==> src/rtl/wb_stage.sv <==
// Memory/write-back pipeline register and write-back source selection.
// Drives the GRF write port and exports forwarding info for the hazard unit.
module wb_stage #(
    parameter logic [31:0] PC_RESET = 32'h0000_3000
) (
    input  logic        clk,
    input  logic        reset,
    input  logic        stall,
    input  logic        flush,
    input  logic [31:0] m_pc,
    input  logic        m_we,
    input  logic [4:0]  m_regAddr,
    input  logic [1:0]  m_wbSel,
    input  logic [2:0]  m_memType,
    input  logic [31:0] m_aluOut,
    input  logic [31:0] m_memRead,
    input  logic [31:0] m_hilo,
    output logic [31:0] pc,
    output logic        WE,
    output logic [4:0]  regAddr,
    output logic [31:0] regData,
    output logic        fwdValid
);

    localparam int unsigned W_XLEN = 32;
    localparam int unsigned W_ADDR = 5;
    localparam int unsigned W_SEL  = 2;
    localparam int unsigned W_TYPE = 3;

    localparam logic [W_SEL-1:0]  SEL_ALU  = 2'b00;
    localparam logic [W_SEL-1:0]  SEL_LOAD = 2'b01;
    localparam logic [W_SEL-1:0]  SEL_LINK = 2'b10;
    localparam logic [W_SEL-1:0]  SEL_HILO = 2'b11;

    localparam logic [W_TYPE-1:0] MT_LB  = 3'b001;
    localparam logic [W_TYPE-1:0] MT_LBU = 3'b010;
    localparam logic [W_TYPE-1:0] MT_LH  = 3'b011;
    localparam logic [W_TYPE-1:0] MT_LHU = 3'b100;

    logic [W_XLEN-1:0] r_pc;
    logic              r_we;
    logic [W_ADDR-1:0] r_addr;
    logic [W_SEL-1:0]  r_sel;
    logic [W_TYPE-1:0] r_type;
    logic [W_XLEN-1:0] r_alu;
    logic [W_XLEN-1:0] r_mem;
    logic [W_XLEN-1:0] r_hilo;

    logic [7:0]        w_byte;
    logic [15:0]       w_half;
    logic [W_XLEN-1:0] w_ext;
    logic [W_XLEN-1:0] w_link;
    logic [W_XLEN-1:0] w_data;

    // Stage register: reset and flush both load a bubble; flush beats stall.
    always_ff @(posedge clk) begin
        if (reset || flush) begin
            r_pc   <= PC_RESET;
            r_we   <= 1'b0;
            r_addr <= '0;
            r_sel  <= '0;
            r_type <= '0;
            r_alu  <= '0;
            r_mem  <= '0;
            r_hilo <= '0;
        end else if (!stall) begin
            r_pc   <= m_pc;
            r_we   <= m_we;
            r_addr <= m_regAddr;
            r_sel  <= m_wbSel;
            r_type <= m_memType;
            r_alu  <= m_aluOut;
            r_mem  <= m_memRead;
            r_hilo <= m_hilo;
        end
    end

    // Load extension; halfword select ignores offset bit 0.
    always_comb begin
        w_byte = r_mem[7:0];
        w_half = r_alu[1] ? r_mem[31:16] : r_mem[15:0];
        w_ext  = r_mem;
        case (r_alu[1:0])
            2'd0:    w_byte = r_mem[7:0];
            2'd1:    w_byte = r_mem[15:8];
            2'd2:    w_byte = r_mem[23:16];
            default: w_byte = r_mem[31:24];
        endcase
        case (r_type)
            MT_LB:   w_ext = {{24{w_byte[7]}}, w_byte};
            MT_LBU:  w_ext = {24'h00_0000, w_byte};
            MT_LH:   w_ext = {{16{w_half[15]}}, w_half};
            MT_LHU:  w_ext = {16'h0000, w_half};
            default: w_ext = r_mem;
        endcase
    end

    assign w_link = r_pc + W_XLEN'(8);

    always_comb begin
        w_data = r_alu;
        case (r_sel)
            SEL_ALU:  w_data = r_alu;
            SEL_LOAD: w_data = w_ext;
            SEL_LINK: w_data = w_link;
            SEL_HILO: w_data = r_hilo;
            default:  w_data = r_alu;
        endcase
    end

    // $0 is never written, so it is never a forwarding source either.
    assign pc       = r_pc;
    assign regAddr  = r_addr;
    assign WE       = r_we && (r_addr != '0);
    assign fwdValid = WE;
    assign regData  = w_data;

endmodule
==> config.mk <==
export PLATFORM = asap7
export DESIGN_NAME = wb_stage
export DESIGN_NICKNAME = d
export VERILOG_FILES = /design/src/rtl/wb_stage.sv
export SDC_FILE = /design/constraint.sdc
export NUM_CORES = 1
export LEC_CHECK = 0
export ABC_AREA = 0
export BUFFER_PORTS_ARGS = -buffer_cell BUFx2_ASAP7_75t_R
export CAP_MARGIN = 0
export CELL_PAD_IN_SITES_DETAIL_PLACEMENT = 1
export CELL_PAD_IN_SITES_GLOBAL_PLACEMENT = 1
export CORE_ASPECT_RATIO = 1.5
export CORE_MARGIN = 1.5
export CORE_UTILIZATION = 39
export CORNER = TC
export CTS_BUF_LIST = BUFx8_ASAP7_75t_R
export CTS_CLUSTER_SIZE = 25
export DETAILED_ROUTE_END_ITERATION = 8
export PLACE_DENSITY = 0.8
export SYNTH_ARGS = -nofsm -noshare
export SYNTH_HDL_FRONTEND = slang
export SYNTH_SLANG_ARGS = --single-unit
==> constraint.sdc <==
# times in ps, capacitances in fF
create_clock -name clk -period 280 [get_ports clk]
set_input_delay 28 -clock clk [delete_from_list [all_inputs] [get_ports clk]]
set_output_delay 28 -clock clk [all_outputs]
set_load 2 [all_outputs]
==> results of run 1 <==
-- worst min-delay path: stages --
cell	delay, ps
BUFx2	15
BUFx2	17
OA211x2	29
-- final cells by class --
type	instances	share of cell area, %
Clock inverter	12	0.605
Inverter	89	2.72
Timing Repair Buffer	367	20.8
Tap cell	152	3.06
Clock buffer	20	2.42
Multi-Input combinational cell	582	42.4
Sequential cell	139	28.0
-- routing by layer --
metal	track usage, %	up-vias
M7	0.212	-
M6	0	2
M5	4.36	4
M4	3.54	148
M3	23.7	589
M2	20.3	5401
M1	-	3756
-- power by group --
group          switching [uW]  leakage [uW]  internal, uW
Clock                     238       0.00570           256
Sequential               18.9        0.0311           617
Combinational             132         0.106           157
Total                     389         0.142          1030
-- what timing repair did --
item                       in CTS  in global routing
hold buffers                   62                  0
pin swaps                      30                 16
setup buffers                  10                  5
gates resized for setup        48                  7
hold endpoints to repair       62                  0
setup endpoints to repair      32                 32
gates cloned                    1                  2
-- kinds of logic after synthesis --
group                     Yosys count  share of synthesized area (%)
AOI/OAI and AO/OA                 285                           30.0
xor gates and xnor gates           12                           1.76
buffers and inverters             166                           8.65
DFF                               139                           36.5
and+or+nand+nor                   284                           23.0
-- registers in the layout, indices dropped and copies added (netlist names) --
| name | cells |
|---|---|
| r_we | 1 |
| r_mem | 32 |
| r_alu | 32 |
| r_sel | 2 |
| regAddr | 5 |
| r_hilo | 32 |
| pc | 32 |
| r_type | 3 |
-- path summary, 6_finish.rpt --
path	slack, ps	depth (start not counted)	end
max reg2reg	102	6	pc[6]$_SDFFE_PP0N_
max	-131	8	regData[31]
min reg2reg	76	2	r_mem[0]$_SDFFE_PP0N_
min	9	3	r_mem[21]$_SDFFE_PP0N_
-- cell usage in the layout, fill, tap and decap left out, types with 20 or more instances in the layout --
master / netlist / final
BUFx2: 75 / 244
OA211x2: 159 / 159
DFFHQNx1: 139 / 137
BUFx3: 1 / 99
INVx1: 89 / 87
NAND2x1: 85 / 84
OR2x2: 84 / 84
OR3x1: 36 / 36
AO21x1: 31 / 31
OA21x2: 26 / 26
NOR2x1: 23 / 22
OR4x1: 20 / 20
BUFx8: 0 / 20
BUFx6f: 1 / 20
-- synth_stat cells (13+ instances only) --
cell      instances
AND3x1           13
AO21x1           31
AO221x1          15
BUFx2            75
DFFHQNx1        139
INVx1            89
NAND2x1          85
NOR2x1           23
OA211x2         159
OA21x2           26
OAI21x1          17
OR2x2            84
OR3x1            36
OR4x1            20
-- stage by stage --
step	setup TNS, ps	instances
2_1_floorplan	-380	886
3_3_place_gp	-979	1249
3_5_place_dp	-1018	1249
4_1_cts	-3231	1354
5_1_grt	-3537	1361
6_report	-3262	1361
==> impl_metrics.csv, run 1 <==
group,metric,value,unit
die,rows,76,
sta,finClkSkew,0,ps
power_and_ir_drop,total_leakage_power,0.142,uW
grt,grtUsageTotal,10.8,%
finish,syn_to_final_growth,30.5,%
worst_setup_path,path_common_cell,"BUFx3",
routing,drt_iter0_markers,217,
finish,fill_cells,2043,
worst_setup_path,critPathBufInv,3,
sta,max_freq,2430,MHz
clocking,clockRootBuffer,"BUFx8",
place,hpwl,2720,um
clocking,tritoncts,"built",
place,numPortBuffers,213,
min_path,hold_path.class,"in -> reg",
yosys,syn_inst,886,
yosys,async_flop_share,0,%
die,die_w,16.8,um
place,place_ws,-59.3,ps
grt,grt_pass1_wl,5300,um
sta,finalSetupViolCount,32,
sta,fin_ws,-131,ps
sta,hold_ws,9.07,ps
routing,firstDrtPassIters,4,
worst_setup_path,cp-startpoint,"pc[5]$_SDFFE_PP0N_",
routing,wl_per_cell,2.64,um
yosys,synth_fp_nets,1029,
sta,finalCriticalPeriod,411,ps
yosys,synth_area_leaders,"DFFHQNx1, OA211x2, NAND2x1",
sta,rsz0062_at_grt,"yes",
die,dieArea,397,um^2
worst_setup_path,cp_slowest_cell,"OR5x1",
place,dpl_cell_area,133,um^2
clocking,clock_path_buffers,2,
worst_setup_path,required,252,ps
finish,drive_above_1_share,57.8,%
die,initial_core_util,39.4,%
finish,multiInputGateArea,61.3,um^2
yosys,postSynthAreaPerCell,0.125,um^2
min_path,min_from,"m_memRead[21]",
worst_setup_path,r2r_start,"pc[6]$_SDFFE_PP0N_",
clocking,cts_made_buffers,17,
sta,report.final.slew_viol_count,0,
worst_setup_path,crit_chain,"OR5x1, OR4x1, BUFx3, BUFx6f, OR3x1, AND4x1, AO21x1, BUFx3",
sta,slew_headroom,51.2,%
routing,drtAntennaViolNets,0,
finish,diodes,0,
clocking,clk_latency,66,ps
routing,routed_wl,3590,um
die,die_h,23.7,um
clocking,clock-sinks,139,
worst_setup_path,path_max_fanout,6,
yosys,syn-cell-area,111,um^2
run_status,status,"finished with violations",
finish,regArea,40.6,um^2
grt,grt_max_degree,140,
worst_setup_path,cpLargestDelayFamily,"simple AND/OR/NAND/NOR gates",
yosys,synth-seq-area-share,36.5,%
routing,maxUsedRoutingLayer,"M7",
yosys,ys_warn_count,1,
yosys,ys_types,33,
worst_setup_path,critPathArrivalTime,383,ps
finish,final_area,145,um^2
worst_setup_path,cp-start-kind,"register",
power_and_ir_drop,ir_drop,3.35,mV
finish,utilization,51.4,%
yosys,yosys.area.top_type,"DFFHQNx1",
routing,routed-wl-m4,292,um
routing,wl_m3,1880,um
routing,vias,9900,
grt,grt_overflow_total,0,
run_status,violations,"negative setup slack",
yosys,ys.flop_type,"DFFHQNx1",
clocking,path_clk_slew,17,ps
worst_setup_path,end_kind,"primary output",
sta,worst_pin_slew,156,ps
worst_setup_path,path_class,"reg -> out",
sta,hold_viol_final,0,
routing,drc_errors,0,
job,cap_violations,0,
power_and_ir_drop,power_density,9800,nW/um^2
power_and_ir_drop,p_total,1420,uW
routing,drt-m2-wl,1210,um
yosys,synth_seq_cells,139,
worst_setup_path,critical-path-max-stage-delay,60,ps
sta,fin_crit_sh,147,%
grt,first_global_vias,9502,
die,ios,214,
clocking,htreeDepth,4,
routing,viasPerCell,7.27,
place,gp_congestion,0.648,
finish,final_nets,1339,
die,core,281,um^2
yosys,yosysTopAreaCellShare,36.5,%
(Power assumes the default switching activity.)
==> run 2, diff against run 1 <==
Settings changed: SKIP_CTS_REPAIR_TIMING from default to 1.
==> impl_metrics.csv, run 2 (synthesized netlist as in run 1, its figures left out) <==
group,metric,value,unit
finish,drive_above_1_share,57.6,%
die,dieArea,397,um^2
routing,wl_per_cell,2.63,um
worst_setup_path,end_kind,"primary output",
place,gp_congestion,0.648,
die,core,281,um^2
routing,drt_iter0_markers,239,
worst_setup_path,cpLargestDelayFamily,"simple AND/OR/NAND/NOR gates",
worst_setup_path,path_class,"reg -> out",
run_status,violations,"negative setup slack",
clocking,clk_latency,66,ps
clocking,path_clk_slew,17,ps
sta,fin_crit_sh,148,%
sta,finalCriticalPeriod,414,ps
job,cap_violations,0,
finish,diodes,0,
worst_setup_path,crit_chain,"OR5x1, OR4x1, BUFx3, BUFx6f, OR3x1, AND4x1, AO21x1, BUFx3",
sta,tns,-3289,ps
clocking,clock-sinks,139,
sta,worst_pin_slew,161,ps
grt,grt_pass1_wl,5080,um
routing,viasPerCell,7.22,
worst_setup_path,critPathArrivalTime,386,ps
power_and_ir_drop,power_density,9850,nW/um^2
power_and_ir_drop,p_total,1420,uW
worst_setup_path,critPathBufInv,3,
routing,routed-wl-m4,293,um
routing,drt-m2-wl,1190,um
sta,report.final.slew_viol_count,0,
power_and_ir_drop,pwr-share-clk,34.8,%
run_status,status,"finished with violations",
routing,drc_errors,0,
grt,grtUsageTotal,10.4,%
worst_setup_path,cp-start-kind,"register",
power_and_ir_drop,ir_drop,2.92,mV
power_and_ir_drop,netSwitchingFraction,27.3,%
routing,routed_wl,3550,um
sta,finalSetupViolCount,32,
clocking,clockRootBuffer,"BUFx8",
routing,drtAntennaViolNets,0,
finish,final_common_cell,"BUFx2",
worst_setup_path,cp_slowest_cell,"OR5x1",
finish,final_nets,1329,
power_and_ir_drop,internal-power,1030,uW
sta,hold_ws,9.41,ps
grt,first_global_vias,9045,
worst_setup_path,path_common_cell,"BUFx3",
grt,grt_max_degree,140,
die,ios,214,
worst_setup_path,required,252,ps
place,hpwl,2720,um
clocking,tritoncts,"built",
sta,slew_headroom,49.8,%
sta,finClkSkew,0,ps
routing,firstDrtPassIters,4,
finish,utilization,51.0,%
clocking,clock_path_buffers,2,
finish,mostFrequentLayoutCells,"BUFx2, OA211x2, DFFHQNx1, BUFx3, INVx1",
sta,max_freq,2420,MHz
worst_setup_path,critical-path-max-stage-delay,60,ps
routing,vias,9750,
clocking,cts_made_buffers,17,
power_and_ir_drop,p_switching,387,uW
worst_setup_path,path_max_fanout,6,
power_and_ir_drop,p_seq_share,45.0,%
routing,wl_m3,1850,um
die,die_w,16.8,um
die,initial_core_util,39.4,%
place,numPortBuffers,213,
die,rows,76,
finish,syn_to_final_growth,29.5,%
finish,fill_cells,2031,
min_path,hold_path.class,"in -> reg",
sta,hold_viol_final,0,
die,die_h,23.7,um
clocking,htreeDepth,4,
sta,rsz0062_at_grt,"yes",
grt,grt_overflow_total,0,
power_and_ir_drop,total_leakage_power,0.140,uW
power_and_ir_drop,pwr-share-comb,20.2,%
sta,fin_ws,-134,ps
run 2: stage by stage:
step | instances | setup slack, ps | area [um^2]
2_1_floorplan | 886 | -42.0 | 111
3_3_place_gp | 1249 | -56.3 | 133
3_5_place_dp | 1249 | -59.3 | 133
4_1_cts | 1281 | -135 | 137
5_1_grt | 1351 | -141 | 144
6_report | 1351 | -134 | 144
run 2: cell type report:
| type | instances | area (um^2) | area share (%) |
|---|---|---|---|
| Timing Repair Buffer | 358 | 29.1 | 20.2 |
| Sequential cell | 139 | 40.6 | 28.2 |
| Inverter | 89 | 3.94 | 2.74 |
| Tap cell | 152 | 4.43 | 3.09 |
| Clock inverter | 12 | 0.875 | 0.609 |
| Clock buffer | 20 | 3.50 | 2.44 |
| Multi-Input combinational cell | 581 | 61.2 | 42.6 |
run 2: power by group through the flow:
stage          registers, uW  logic [uW]  clock network (uW)
3_5_place_dp             656         259                   0
4_1_cts                  637         260                 497
5_1_grt                  637         298                 517
3_3_place_gp             655         257                   0
2_1_floorplan            655         170                   0
6_report                 636         285                 493
run 2: final timing paths:
path	startpoint	end	slack, ps	cells after the start
worst max register to register	pc[6]$_SDFFE_PP0N_	pc[6]$_SDFFE_PP0N_	102	6
worst max-delay path	pc[6]$_SDFFE_PP0N_	regData[31]	-134	8
worst min register to register	r_alu[6]$_SDFFE_PP0N_	r_alu[6]$_SDFFE_PP0N_	76	2
worst min-delay path	m_memRead[21]	r_mem[21]$_SDFFE_PP0N_	9	3
run 2: routing by layer:
layer  track usage [%]  part of all wire, %  up-vias
M5                5.54                  5.9        0
M1                   -                    -     3735
M3                22.0                   52      570
M2                19.4                   34     5300
M7                   0                    0        -
M6                   0                    0        0
M4                3.63                  8.3      145
run 2: worst reg2reg max path: stages, from the launching register on:
cell,delay [ps]
DFFHQNx1,54
BUFx3,22
BUFx3,17
INVx1,17
AND2x2,23
AO21x1,15
AND2x2,20
==> run 3, diff against run 2 <==
--- a/config.mk
+++ b/config.mk
@@ -10,13 +10,13 @@
 export CAP_MARGIN = 0
 export CELL_PAD_IN_SITES_DETAIL_PLACEMENT = 1
-export CELL_PAD_IN_SITES_GLOBAL_PLACEMENT = 1
+export CELL_PAD_IN_SITES_GLOBAL_PLACEMENT = 2
 export CORE_ASPECT_RATIO = 1.5
 export CORE_MARGIN = 1.5
-export CORE_UTILIZATION = 39
+export CORE_UTILIZATION = 32
 export CORNER = TC
 export CTS_BUF_LIST = BUFx8_ASAP7_75t_R
 export CTS_CLUSTER_SIZE = 25
 export DETAILED_ROUTE_END_ITERATION = 8
-export PLACE_DENSITY = 0.8
+export PLACE_DENSITY = 0.81
 export SKIP_CTS_REPAIR_TIMING = 1
 export SYNTH_ARGS = -nofsm -noshare
==> constraint.sdc (replaced) <==
# times in ps, capacitances in fF
create_clock -name clk -period 280 [get_ports clk]
set_input_delay 14 -clock clk [delete_from_list [all_inputs] [get_ports clk]]
set_output_delay 14 -clock clk [all_outputs]
set_load 2 [all_outputs]
==> impl_metrics.csv, run 3 (synthesized netlist as in run 1, its figures left out) <==
group,metric,value,unit
routing,wl_per_cell,2.56,um
clocking,clock_path_buffers,2,
die,core,344,um^2
finish,drive_above_1_share,61.6,%
sta,rsz0062_at_grt,"yes",
routing,viasPerCell,6.78,
grt,grt_util_m4,3.65,%
clocking,htreeDepth,4,
sta,slew_headroom,46.0,%
power_and_ir_drop,ir_drop,3.38,mV
finish,final_nets,1452,
clocking,path_clk_slew,16,ps
grt,m3_usage,18.7,%
finish,final_common_cell,"BUFx2",
sta,finalSetupViolCount,32,
routing,drtAntennaViolNets,0,
run_status,status,"finished with violations",
die,die_h,25.8,um
worst_setup_path,end_kind,"primary output",
grt,grt_overflow_total,0,
grt,first_global_vias,8874,
grt,grtUsageTotal,9.17,%
worst_setup_path,path_max_fanout,8,
worst_setup_path,cp-start-kind,"register",
routing,vias,10100,
finish,fill_cells,2404,
sta,fin_ws,-122,ps
sta,finClkSkew,0,ps
clocking,clk_latency,65,ps
finish,final_area,153,um^2
grt,grt_max_degree,140,
grt,use_m2,17.4,%
power_and_ir_drop,p_switching,397,uW
grt,busiest_layer,"M3",
power_and_ir_drop,total_leakage_power,0.147,uW
power_and_ir_drop,p_seq_share,43.6,%
clocking,cts_made_buffers,17,
finish,diodes,0,
worst_setup_path,path_class,"reg -> out",
routing,drc_errors,0,
sta,max_freq,2490,MHz
place,numPortBuffers,213,
die,initial_core_util,32.2,%
die,ios,214,
finish,mostFrequentLayoutCells,"BUFx2, OA211x2, DFFHQNx1, INVx1, OR2x2",
run_status,violations,"negative setup slack",
place,place_ws,-60.4,ps
power_and_ir_drop,internal-power,1060,uW
place,hpwl,2880,um
sta,hold_viol_final,0,
die,dieArea,470,um^2
sta,report.final.slew_viol_count,0,
routing,drt_iter0_markers,224,
sta,fin_crit_sh,144,%
routing,firstDrtPassIters,4,
grt,grt_pass1_wl,5190,um
min_path,hold_path.class,"in -> reg",
power_and_ir_drop,netSwitchingFraction,27.2,%
die,rows,84,
job,cap_violations,0,
place,gp_congestion,0.621,
finish,syn_to_final_growth,37.7,%
sta,worst_pin_slew,173,ps
clocking,tritoncts,"built",
die,die_w,18.2,um
place,dpl_cell_area,132,um^2
worst_setup_path,required,266,ps
clocking,clockRootBuffer,"BUFx8",
power_and_ir_drop,pwr-share-comb,21.6,%
power_and_ir_drop,power_density,9540,nW/um^2
sta,finalCriticalPeriod,402,ps
routing,routed_wl,3820,um
worst_setup_path,critPathArrivalTime,388,ps
clocking,clock-sinks,139,
power_and_ir_drop,pwr-share-clk,34.8,%
## run 3: area by class of cell
cell class	count	area, um^2	share of cell area (%)
flip-flops and latches	139	40.6	26.5
repair buffers	480	37.6	24.6
multi-input cells	582	61.3	40.1
clock buffers	21	3.67	2.40
inverters	89	3.91	2.56
well taps	168	4.90	3.21
clock inverters	11	0.831	0.544
## run 3: power by group through the flow
stage | Sequential (uW) | Combinational, uW | Clock (uW)
global placement | 655 | 257 | 0
finish | 636 | 315 | 507
global route | 637 | 330 | 531
detailed placement | 656 | 258 | 0
CTS | 637 | 259 | 512
floorplan | 654 | 170 | 0
## run 3: final timing paths
check | startpoint | end | slack (ps) | depth (start not counted)
setup / recovery | pc[5]$_SDFFE_PP0N_ | regData[20] | -122 | 7
hold / removal | m_memRead[26] | r_mem[26]$_SDFFE_PP0N_ | 5 | 3
setup reg to reg | r_sel[0]$_SDFFE_PP0N_ | r_sel[0]$_SDFFE_PP0N_ | 93 | 3
hold reg to reg | r_mem[2]$_SDFFE_PP0N_ | r_mem[2]$_SDFFE_PP0N_ | 75 | 2
## run 3: layer usage
layer	part of all wire, %	routed length (um)	up-vias
M1	-	-	3983
M2	35	1320	5498
M3	53	2000	492
M4	7.6	291	124
M5	5.3	201	0
M6	0	0	0
M7	0	0	-
## run 3: per-stage QoR
stage	util (%)	setup TNS (ps)	std cells	total power, uW	hold slack [ps]
5_1_grt	44.4	-3122	1490	1500	0.236
3_3_place_gp	38.4	-762	1254	913	49.4
2_1_floorplan	-	-179	886	824	30.6
4_1_cts	39.7	-3253	1286	1410	-24.5
3_5_place_dp	38.4	-858	1254	914	49.7
6_report	44.4	-2757	1490	1460	4.70
## run 3: worst max-delay path: stages, from the launching register on
cell,delay [ps]
DFFHQNx1,54
OR5x2,71
OR4x1,57
BUFx3,32
OR3x1,31
XNOR2x2,27
AO221x1,29
BUFx3,21
